### src/rtl/filt_fir_int.sv
// Purpose     : interpolate-by-L polyphase FIR, one shared MAC time-multiplexed over P taps x L phases.
// Latency     : phase p output registered P*(p+1) enabled edges after the accept edge; block busy for N edges.
// Backpressure: o_ready high only in IDLE; i_valid while busy is ignored (no buffering, upstream holds/drops).
//
// Ports:
//   i_clk, i_rst_an   clock (rising edge) and asynchronous active-low reset
//   i_ena             clock enable, every register holds while low
//   i_valid, i_data   input sample strobe and signed sample
//   o_ready           idle, able to accept a sample
//   o_valid, o_data   one-cycle strobe and signed output sample (held between strobes)
module filt_fir_int #(
    parameter int gp_data_width   = 8,
    parameter int gp_coeff_width  = 8,
    parameter int gp_interp       = 4,
    parameter int gp_coeff_length = 16,
    parameter logic [gp_coeff_length*gp_coeff_width-1:0] gp_coeff =
        128'h100F0E0D0C0B0A090807060504030201,
    parameter int gp_oup_width    = gp_data_width + gp_coeff_width + gp_coeff_length / gp_interp
) (
    input  logic                           i_clk,
    input  logic                           i_rst_an,
    input  logic                           i_ena,
    input  logic                           i_valid,
    input  logic signed [gp_data_width-1:0] i_data,
    output logic                           o_ready,
    output logic                           o_valid,
    output logic signed [gp_oup_width-1:0] o_data
);

    localparam int lp_taps  = gp_coeff_length / gp_interp;
    localparam int lp_jw    = (lp_taps > 1) ? $clog2(lp_taps) : 1;
    localparam int lp_pw    = $clog2(gp_interp);
    localparam int lp_pw_ok = (lp_pw > 0) ? lp_pw : 1;
    localparam int lp_prodw = gp_data_width + gp_coeff_width;

    typedef enum logic {ST_IDLE, ST_MAC} state_t;

    state_t state, state_nxt;

    logic signed [gp_data_width-1:0]  dly [lp_taps];
    logic signed [gp_oup_width-1:0]   acc;
    logic [lp_jw-1:0]                 tap_cnt;
    logic [lp_pw_ok-1:0]              phase_cnt;

    // Coefficients regrouped as coeff[j][p] = h[j*L+p] so the MAC indexes by tap and phase directly.
    logic signed [gp_coeff_width-1:0] coeff [lp_taps][gp_interp];

    for (genvar j = 0; j < lp_taps; j++) begin : g_tap
        for (genvar p = 0; p < gp_interp; p++) begin : g_phase
            assign coeff[j][p] = gp_coeff[(j*gp_interp+p+1)*gp_coeff_width-1 -: gp_coeff_width];
        end
    end

    logic                           last_tap;
    logic                           last_phase;
    logic                           accept;
    logic signed [lp_prodw-1:0]     prod;
    logic signed [gp_oup_width-1:0] mac_sum;

    assign last_tap   = (tap_cnt == lp_jw'(lp_taps - 1));
    assign last_phase = (phase_cnt == lp_pw_ok'(gp_interp - 1));
    assign accept     = (state == ST_IDLE) && i_valid;

    // Full-precision signed product, sign-extended (or wrapped) into the accumulator width.
    assign prod    = dly[tap_cnt] * coeff[tap_cnt][phase_cnt];
    assign mac_sum = acc + gp_oup_width'(prod);

    // State register
    always_ff @(posedge i_clk or negedge i_rst_an) begin
        if (!i_rst_an) begin
            state <= ST_IDLE;
        end else if (i_ena) begin
            state <= state_nxt;
        end
    end

    // Next-state logic
    always_comb begin
        state_nxt = state;
        case (state)
            ST_IDLE: if (i_valid)                state_nxt = ST_MAC;
            ST_MAC:  if (last_tap && last_phase) state_nxt = ST_IDLE;
            default:                             state_nxt = ST_IDLE;
        endcase
    end

    // Output decode from the registered state
    always_comb begin
        o_ready = (state == ST_IDLE);
    end

    // Datapath: delay line, accumulator, counters, output register
    always_ff @(posedge i_clk or negedge i_rst_an) begin
        if (!i_rst_an) begin
            for (int k = 0; k < lp_taps; k++) dly[k] <= '0;
            acc       <= '0;
            tap_cnt   <= '0;
            phase_cnt <= '0;
            o_valid   <= 1'b0;
            o_data    <= '0;
        end else if (i_ena) begin
            o_valid <= 1'b0;
            if (accept) begin
                for (int k = lp_taps - 1; k > 0; k--) dly[k] <= dly[k-1];
                dly[0]    <= i_data;
                acc       <= '0;
                tap_cnt   <= '0;
                phase_cnt <= '0;
            end else if (state == ST_MAC) begin
                if (last_tap) begin
                    // Final tap of a phase goes straight to the output, accumulator restarts for the next phase.
                    o_data    <= mac_sum;
                    o_valid   <= 1'b1;
                    acc       <= '0;
                    tap_cnt   <= '0;
                    phase_cnt <= last_phase ? '0 : phase_cnt + lp_pw_ok'(1);
                end else begin
                    acc     <= mac_sum;
                    tap_cnt <= tap_cnt + lp_jw'(1);
                end
            end
        end
    end

endmodule

### config.mk
export PLATFORM = asap7
export DESIGN_NAME = filt_fir_int
export DESIGN_NICKNAME = d
export VERILOG_FILES = /design/src/rtl/filt_fir_int.sv
export SDC_FILE = /design/constraint.sdc
export NUM_CORES = 1
export LEC_CHECK = 0
export ABC_CLOCK_PERIOD_IN_PS = 975
export BUFFER_PORTS_ARGS = -buffer_cell BUFx4_ASAP7_75t_R
export CAP_MARGIN = 5
export CORE_UTILIZATION = 60
export CORNER = BC
export DETAILED_ROUTE_END_ITERATION = 6
export PLACE_DENSITY = 0.8
export SLEW_MARGIN = 40
export SYNTH_ARGS = -nofsm -noshare
export SYNTH_HDL_FRONTEND = slang
export SYNTH_SLANG_ARGS = --single-unit
### constraint.sdc
# times in ps, capacitances in fF
create_clock -name i_clk -period 975 [get_ports i_clk]
set_input_delay 48.75 -clock i_clk [delete_from_list [all_inputs] [get_ports i_clk]]
set_output_delay 48.75 -clock i_clk [all_outputs]
set_load 2 [all_outputs]
Word-level counts from Yosys, hierarchy flattened
Index checks and enable logic that the tools add are counted.
{"block": "word_totals", "register_bits": 78, "out_inout_bits": 22, "in_bits": 12, "word_cells": 55}
{"block": "op_classes", "mux": 25, "multipliers": 1, "addsub": 3, "n_lt_le_gt_ge": 2, "n_reduce_logical": 8, "bitwise": 4, "eq_ne": 2}
{"cell": "binary-select mux 32 bit (select 2 bit)", "count": 1}
{"cell": "two-way mux 32 bit", "count": 2}
{"cell": "two-way mux 20 bit", "count": 3}
{"cell": "binary-select mux 8 bit (select 2 bit)", "count": 2}
{"cell": "two-way mux 8 bit", "count": 4}
{"cell": "adder 20 x 16 -> 20 bit", "count": 1}
{"cell": "multiplier 8 x 8 -> 16 bit", "count": 1}
{"cell": "two-way mux 2 bit", "count": 7}
{"cell": ">= comparator 3 bit, second input constant", "count": 2}
{"cell": "inverter 2 -> 3 bit", "count": 2}
{"cell": "two-way mux 1 bit", "count": 5}
{"cell": "adder 2 x 1 -> 2 bit, second input constant", "count": 2}
{"cell": "== test 2 bit, second input constant", "count": 2}
{"cell": "AND reduction 2 bit", "count": 2}
{"cell": "AND reduction 4 bit", "count": 1}
{"cell": "nonzero test 2 bit", "count": 2}
{"cell": "AND reduction 3 bit", "count": 1}
{"cell": "logical AND 1 bit", "count": 2}
{"cell": "inverter 1 bit", "count": 2}
{"cell": "one-hot mux 1 bit (2 select lines)", "count": 1}

Longest topological paths before layout
Gate-level depths: netlist of run 1.
{"block": "logic_depth", "depth_word": 12, "ltp_mapped": 29, "mapped_depth_nobuf": 24}

Worst setup path after synthesis of run 1
Ideal clock, no wire load.
{"block": "synth_path", "path_type": "flip-flop to flip-flop", "from": "register tap_cnt[0]", "to": "register acc[18]", "path_stages_with_launch": 27, "synth_period_minus_slack_ps": 703.2, "setup_slack_ps": 271.8, "arrival_time_ps": 688.4, "path_buffers": 6, "setup_ps": 14.8, "path_cell_list": "DFFASRHQNx1 BUFx6f BUFx12f BUFx2 BUFx2 BUFx2 OA211x2 AO21x1 BUFx2 OR2x2 OA211x2 AO21x1 XNOR2x2 FAx1 XOR2x2 FAx1 AOI22x1 AO221x1 AO222x2 OA211x2 OA22x2 MAJx2 MAJx2 OA211x2 OA21x2 XOR2x2 AO22x1"}
{"block": "synth_between", "elab_chain_cells": 12}
{"element": "start, declared", "line": "42", "text": "logic [lp_jw-1:0] tap_cnt;"}
{"element": "start signal, assigned", "line": "119", "text": "tap_cnt <= tap_cnt + lp_jw'(1);"}
{"element": "inverter 2 -> 3 bit (implied by the code)", "line": "65", "text": "assign prod = dly[tap_cnt] * coeff[tap_cnt][phase_cnt];"}
{"element": "binary-select mux 32 bit (select 2 bit)", "line": "65"}
{"element": "two-way mux 32 bit (implied by the code) (2 in a row)", "line": "65"}
{"element": "binary-select mux 8 bit (select 2 bit)", "line": "65"}
{"element": "two-way mux 8 bit (implied by the code) (2 in a row)", "line": "65"}
{"element": "multiplier 8 x 8 -> 16 bit", "line": "65"}
{"element": "adder 20 x 16 -> 20 bit", "line": "66", "text": "assign mac_sum = acc + gp_oup_width'(prod);"}
{"element": "two-way mux 20 bit *", "line": "110", "text": "if (last_tap) begin"}
{"element": "two-way mux 20 bit *", "line": "109", "text": "end else if (state == ST_MAC) begin"}
{"element": "two-way mux 20 bit *", "line": "103", "text": "if (accept) begin"}
{"element": "end signal, assigned", "line": "118", "text": "acc <= mac_sum;"}
{"element": "end, declared", "line": "41", "text": "logic signed [gp_oup_width-1:0] acc;"}
Every way passes the cells marked *; elsewhere a longest branch is shown, timed or not. The select of a mux whose other input is x is not followed.
A chain may end at the register's enable or synchronous reset.

Worst setup path after layout of run 1
{"block": "layout_path", "from": "register tap_cnt[1]", "to": "register acc[18]"}
Same word-level chain as after synthesis.

==> flow_summary.toml, run 1 <==
[detailed_routing]
wl_um = 1920
drc = 0
drtIter0Drc = 179
avgRoutedWirePerCell_um = 2.00
via_per_inst = 7.40
dr_total_vias = 7099
first_pass_iters = 4
postRouteAntennaNets = 0

[grt]
grt_pass1_wl_um = 3170
grt_max_degree = 79
grt_use_total_pct = 10.6
grt_pass1_vias = 6777
grt-ovfl-total = 0

[synthesis]
seq_area_frac_synth_pct = 29.1
yosysUniqueCellTypes = 45
synth_flop_cell = "DFFASRHQNx1"
async_reset_ff_share_pct = 100
ys_seq_elements = 78
yosys_warnings = 1
syn_area_um2 = 102
postSynthAreaPerCell_um2 = 0.131
synth_cells = 776

[cts]
clkTransAtPathRegs_ps = 21
cts_tree = "built"
post-cts-setup-buffers = 0
cts_hold_buffers = 0
ctsResizeCount = 0
cts_max_level = 3
cts_root_buf = "BUFx4"
clockBufferDepth = 2
cts_buffers = 9
cts_sinks = 78
clock_latency_ps = 50

[sta]
fin_worst_hold_slack_ps = 15.0
worst_pin_slew_ps = 178
fmax_ghz = 1.30
setup_tns_ps = 0
setup_ws_ps = 204
relSlewSlack_pct = 44.4
skew_ps = 4.54
period_minus_slack_ps = 771
drv_slew = 0
period_share_pct = 79.1
finalSetupViolCount = 0
hold_viol = 0
rsz0062_at_grt = "false"

[setup_path]
cp.arrival_ps = 806
crit_fanout = 30
cp.required_ps = 1011
end_kind = "flop"
path_class = "flop to flop"
crit_path_start_kind = "flop"

[place]
placed_cells = 939
hpwl_um = 1450
portBuffers = 33
routabilityCongestion = 0.602
dp_slack_ps = 214

[run]
cap_violations = 0

[floorplanning]
rows = 47
die-height_um = 15.0
start_util_pct = 61.8
dieArea_um2 = 225
ioPinCount = 34
core_um2 = 164
die_w_um = 15.0

[finish]
synthToLayoutAreaGrowth_pct = 8.25
regArea_um2 = 29.6
fill_cells = 864
diodes = 0
final_layout_size_suffix_gt1_share_pct = 31.2
multi_input_comb_area_um2 = 64.0
final_cells = 959
final_nets = 904

[hold_path]
hold_class = "input pin to flop"

[run_status]
status = "finished clean"
## Yosys cell counts, types with 23 or more instances
master / count / area, um^2
BUFx2: 41 / 2.99
AND2x2: 41 / 3.59
FAx1: 32 / 6.53
AO21x1: 75 / 6.56
NOR2x1: 33 / 2.89
XNOR2x2: 49 / 7.86
DFFASRHQNx1: 78 / 29.6
NAND2x1: 66 / 5.77
INVx1: 104 / 4.55
AND3x1: 27 / 2.36
OA21x2: 48 / 4.90
XOR2x2: 23 / 3.69
## placed cells by master (no fill, tap or decap), types with 10 or more instances in the layout
cell / synthesis / routed
AND2x2: 41 / 41
NOR2x1: 33 / 33
OA21x2: 48 / 48
AO21x1: 75 / 75
OAI21x1: 12 / 12
FAx1: 32 / 32
AND3x1: 27 / 26
OR3x1: 13 / 13
NAND2x1: 66 / 66
AOI21x1: 18 / 18
OR2x2: 10 / 10
BUFx4: 0 / 42
OA211x2: 22 / 22
XNOR2x2: 49 / 49
XOR2x2: 23 / 23
TIEHIx1: 1 / 78
INVx1: 104 / 104
DFFASRHQNx1: 78 / 78
OAI22x1: 14 / 14
## path summary, 6_finish.rpt
kind / start / to / slack [ps] / cells after the start
setup / recovery: tap_cnt[1] / acc[18] / 204 / 22
hold / removal: i_data[2] / dly[26] / 15 / 2
setup reg to reg: tap_cnt[1] / acc[18] / 204 / 22
hold reg to reg: acc[3] / acc[3] / 39 / 1
max in group asynchronous: i_rst_an / acc[2] / 909 / 1
min in group asynchronous: i_rst_an / o_data[14] / 23 / 1
## final cells by class
type / instances / area share [%]
inverters: 104 / 4.14
tie cells: 78 / 3.10
multi-input cells: 549 / 58.2
flip-flops and latches: 78 / 26.9
clock buffers: 10 / 1.05
repair buffers: 40 / 3.71
clock inverters: 6 / 0.464
well taps: 94 / 2.49
## worst max-delay path, cell delays in order, from the launching register on
cell and delay [ps]:
DFFASRHQNx1 41, BUFx3 32, INVx1 58, OA211x2 53
AO21x1 33, INVx1 30, AO21x1 17, AO21x1 15
XNOR2x2 27, FAx1 47, XOR2x2 34, FAx1 100
AOI22x1 22, AO221x1 33, AO222x2 30, OA211x2 28
OA22x2 20, MAJx2 22, MAJx2 23, OA211x2 22
OA21x2 18, XOR2x2 24, AO22x1 16
## stage by stage
step	cell area, um^2	util, %
final	110	66.9
after CTS	110	66.6
after global placement	108	65.6
after global routing	110	66.9
after floorplan	105	-
after detailed placement	108	65.6
## logic make-up (layout without fill, tap and decap cells)
| kind of cell | count (synthesis) | after routing | share of synthesized area, % |
|---|---|---|---|
| buffers and inverters | 148 | 160 | 7.91 |
| AOI/OAI and AO/OA | 229 | 229 | 25.7 |
| other | 1 | 78 | 0.0430 |
| DFF | 78 | 78 | 29.1 |
| and+or+nand+nor | 208 | 208 | 18.4 |
| adders and majority gates | 39 | 39 | 7.33 |
| xor gates and xnor gates | 73 | 73 | 11.5 |
## sequential cells by signal, indices dropped and copies added (netlist names)
signal and flops:
tap_cnt 2, o_data 20, acc 20, o_valid 1, state 1, dly 32, phase_cnt 2
## routing by layer
metal	routed length (um)	vias up	track usage, %
M1	-	2618	-
M2	640	3986	22.4
M3	1050	437	23.6
M4	165	52	2.17
M5	56	3	3.33
M6	0	3	0
M7	4	-	0.226
Power of run 1 is left out: the tool's default activity adds up to more than one toggle a clock period on the data nets, which glitch-free logic cannot reach.
==> run 2, diff against run 1 <==
ABC_AREA = 1   (was default)
ABC_CLOCK_PERIOD_IN_PS = 720   (was 975)
clock period = 720 ps   (was 975 ps; I/O delays follow)
==> flow_summary.toml, run 2 <==
[run]
cap_violations = 0

[detailed_routing]
via_per_inst = 6.85
dr_total_vias = 6791
postRouteAntennaNets = 0
drc = 0
wl_m2_um = 692
first_pass_iters = 3
wl_m3_um = 875
wl_um = 1800
wl_m4_um = 213
avgRoutedWirePerCell_um = 1.81
drtIter0Drc = 145

[setup_path]
cp.arrival_ps = 672
reg2regPathDepth = 28
cp.required_ps = 756
r2r_start = "tap_cnt[1]"
crit_fanout = 14
end_kind = "flop"
slowest_stage = "DFFASRHQNx1"
ff2ff_setup_slack_ps = 83
path_class = "flop to flop"
crit_path_start_kind = "flop"
r2r_end = "o_data[16]"
critPathMaxStageDelay_ps = 62

[finish]
diodes = 0
multi_input_comb_area_um2 = 63.2
design_area_um2 = 111
largest_register = "dly"
synthToLayoutAreaGrowth_pct = 9.83
final_cells = 991
final_nets = 936
final_cell_mix = "136 x INVx1, 108 x NOR2x1, 78 x DFFASRHQNx1, 78 x TIEHIx1, 66 x AO21x1"
regArea_um2 = 29.6
final_common_cell = "INVx1"
final_layout_size_suffix_gt1_share_pct = 19.4
largest_register_ffs = 32
top_regs = "dly x32, acc x20, o_data x20"
fill_cells = 871

[sta]
finalSetupViolCount = 0
rsz0062_at_grt = "false"
relSlewSlack_pct = 59.0
skew_ps = 3.41
fmax_ghz = 1.57
setup_tns_ps = 0
worst_pin_slew_ps = 131
drv_slew = 0
period_share_pct = 88.5
hold_viol = 0
period_minus_slack_ps = 637

[cts]
cts_hold_buffers = 0
cts_tree = "built"
ctsResizeCount = 0
cts_sinks = 78
clkTransAtPathRegs_ps = 20
cts_root_buf = "BUFx4"
post-cts-setup-buffers = 0
clock_latency_ps = 49
cts_max_level = 3
clockBufferDepth = 2
cts_buffers = 9

[synthesis]
synth_area_leader_cell = "DFFASRHQNx1"
postSynthAreaPerCell_um2 = 0.128
yosys.area.top_type_share_pct = 29.3
synth_flop_cell = "DFFASRHQNx1"
syn_area_um2 = 101
synth.top_cells.by_count = "136 x INVx1, 108 x NOR2x1, 78 x DFFASRHQNx1"
async_reset_ff_share_pct = 100
yosys_warnings = 1
yosys-top-cells-area = "DFFASRHQNx1 29%, NOR2x1 9.4%, XOR2x2 8.4%, FAx1 6.5%, AOI21x1 6.0%"
ys_seq_elements = 78
synth_cells = 791
yosysMostFrequentCell = "INVx1"
seq_area_frac_synth_pct = 29.3
yosysUniqueCellTypes = 32

[place]
placed_cells = 973
routabilityCongestion = 0.575
portBuffers = 33
hpwl_um = 1470
place_area_um2 = 109

[grt]
grt_pass1_vias = 6427
grt_use_total_pct = 10.1
grt_max_degree = 79
grt_pass1_wl_um = 3020
grt-ovfl-total = 0

[floorplanning]
core_um2 = 164
ioPinCount = 34
start_util_pct = 61.6
dieArea_um2 = 224
die-height_um = 15.0
rows = 47
die_w_um = 15.0

[hold_path]
hold_class = "input pin to flop"
hold_path_end = "dly[26]"
hold_depth = 2
min_from = "i_data[2]"

[run_status]
status = "finished clean"
-- run 2: cell types whose count changed in the layout (fill, tap and decap cells not counted), moves of 32 or more --
cell | previous run | this run
AOI21x1 | 18 | 52
OAI21x1 | 12 | 50
NOR2x1 | 33 | 108
OA21x2 | 48 | 16
XNOR2x2 | 49 | 17
INVx1 | 104 | 136
-- run 2: metrics by stage --
step,util [%],hold WS [ps],setup slack [ps]
floorplan,-,19.1,127
global placement,66.3,39.2,102
detailed placement,66.3,39.2,89.1
CTS,67.4,4.04,86.1
global route,67.6,1.60,56.2
finish,67.6,4.47,83.1
-- run 2: final cells by class --
type	count	share of cell area [%]
clock buffer	12	1.30
clock inverter	4	0.316
inverter	137	5.42
multi-input combinational	549	57.0
sequential	78	26.7
tap	94	2.47
tie	78	3.08
timing repair buffer	39	3.71
-- run 2: cells by family after synthesis --
group                    synth area share [%]
AO/OA/AOI/OAI                            23.2
XOR/XNOR                                 11.1
adder cells (fa/ha/maj)                  6.61
buffers and inverters                    8.04
flip-flops                               29.3
other                                  0.0434
AND/OR/NAND/NOR                          21.7
-- run 2: layer usage --
metal	track usage, %	share of wire, %	up-vias
M1	-	-	2563
M2	25.4	38	3844
M3	19.9	49	371
M4	2.74	12	13
M5	1.51	0.95	0
M6	0	0	0
M7	0	0	-
-- run 2: worst max-delay path by stage --
stage | start | end | slack, ps | depth (start not counted)
after floorplan | tap_cnt[0] | o_data[16] | 127 | 29
after global placement | tap_cnt[1] | o_data[16] | 102 | 28
after detailed placement | tap_cnt[1] | o_data[16] | 89 | 28
after CTS | tap_cnt[1] | o_data[16] | 86 | 28
after global routing | tap_cnt[1] | o_data[16] | 56 | 28
final | tap_cnt[1] | o_data[16] | 83 | 28
-- run 2: critical path, delay by kind of cell (launching register included) --
kind	cells	cell delay [ps]
AND/OR/NAND/NOR	9	156
AO/OA/AOI/OAI	8	124
buffers and inverters	6	123
adder cells (fa/ha/maj)	3	102
flip-flops	1	62
XOR/XNOR	2	51
Power of run 2 is left out for the same reason.
==> run 3, diff against run 2 <==
RECOVER_POWER = 50   (was default)
TNS_END_PERCENT = 5   (was default)
==> flow_summary.toml, run 3 (synthesized netlist as in run 2, its figures left out) <==
[sta]
hold_viol = 0
drv_slew = 0
period_share_pct = 88.3
relSlewSlack_pct = 48.3
skew_ps = 3.85
setup_tns_ps = 0
fmax_ghz = 1.57
period_minus_slack_ps = 636
rsz0062_at_grt = "false"
worst_pin_slew_ps = 165
finalSetupViolCount = 0

[cts]
cts_hold_buffers = 0
cts_root_buf = "BUFx4"
clkTransAtPathRegs_ps = 20
clockBufferDepth = 2
cts_tree = "built"
cts_sinks = 78
post-cts-setup-buffers = 0
clock_latency_ps = 50
cts_max_level = 3
cts_buffers = 9
ctsResizeCount = 0

[floorplanning]
die-height_um = 15.0
start_util_pct = 61.6
die_w_um = 15.0
dieArea_um2 = 224
ioPinCount = 34
rows = 47
core_um2 = 164

[detailed_routing]
drtIter0Drc = 155
drc = 0
dr_total_vias = 6783
postRouteAntennaNets = 0
avgRoutedWirePerCell_um = 1.82
via_per_inst = 6.84
wl_um = 1810
first_pass_iters = 3

[finish]
final_layout_size_suffix_gt1_share_pct = 19.4
top_regs = "dly x32, acc x20, o_data x20"
final_common_cell = "INVx1"
synthToLayoutAreaGrowth_pct = 9.55
largest_register_ffs = 32
final_cell_mix = "136 x INVx1, 108 x NOR2x1, 78 x DFFASRHQNx1, 78 x TIEHIx1, 66 x AO21x1"
largest_register = "dly"
diodes = 0
final_nets = 936

[setup_path]
path_class = "flop to flop"
cp.required_ps = 757
r2r_start = "tap_cnt[1]"
cp.arrival_ps = 672
critPathMaxStageDelay_ps = 62
crit_path_start = "tap_cnt[1]"
crit_fanout = 14
crit_path_start_kind = "flop"
slowest_stage = "DFFASRHQNx1"
path_delay_family = "simple AND/OR/NAND/NOR gates"
crit_buf_inv = 6
end_kind = "flop"

[grt]
grt_use_total_pct = 10.1
grt_pass1_wl_um = 3020
grt_max_degree = 79
grt_pass1_vias = 6427
grt-ovfl-total = 0

[hold_path]
hold_class = "input pin to flop"
min_from = "i_data[2]"

[run]
cap_violations = 0

[run_status]
status = "finished clean"

[place]
portBuffers = 33
routabilityCongestion = 0.575
hpwl_um = 1470
-- run 3: cell type report --
type                    count  area, um^2
inverters                 137        6.01
well taps                  94        2.74
multi-input cells         549        63.2
repair buffers             39        3.83
flip-flops and latches     78        29.6
fillers                   873        53.3
clock buffers              12        1.44
tie cells                  78        3.41
clock inverters             4       0.350
-- run 3: path summary, 6_finish.rpt --
path	end	slack, ps	cells past startpoint
min in group asynchronous	o_data[15]	15	2
worst min register to register	acc[15]	39	1
worst max-delay path	o_data[16]	84	28
worst min-delay path	dly[26]	4	2
worst max register to register	o_data[16]	84	28
max in group asynchronous	acc[4]	588	3
-- run 3: per-stage QoR --
step	setup WS (ps)	cells	util [%]	hold slack, ps	cell area [um^2]
floorplan	127	868	-	19.1	104
global placement	102	973	66.3	39.2	109
detailed placement	89.1	973	66.3	39.2	109
CTS	86.1	989	67.4	4.04	110
global route	56.2	991	67.5	1.60	111
finish	84.4	991	67.5	3.51	111
-- run 3: layer usage --
| metal | track usage (%) | up-vias | wire length [um] |
|---|---|---|---|
| M4 | 2.74 | 19 | 216 |
| M1 | - | 2563 | - |
| M2 | 25.4 | 3846 | 691 |
| M7 | 0 | - | 0 |
| M5 | 1.51 | 0 | 18 |
| M3 | 19.9 | 355 | 879 |
| M6 | 0 | 0 | 0 |
Power of run 3 is left out for the same reason.
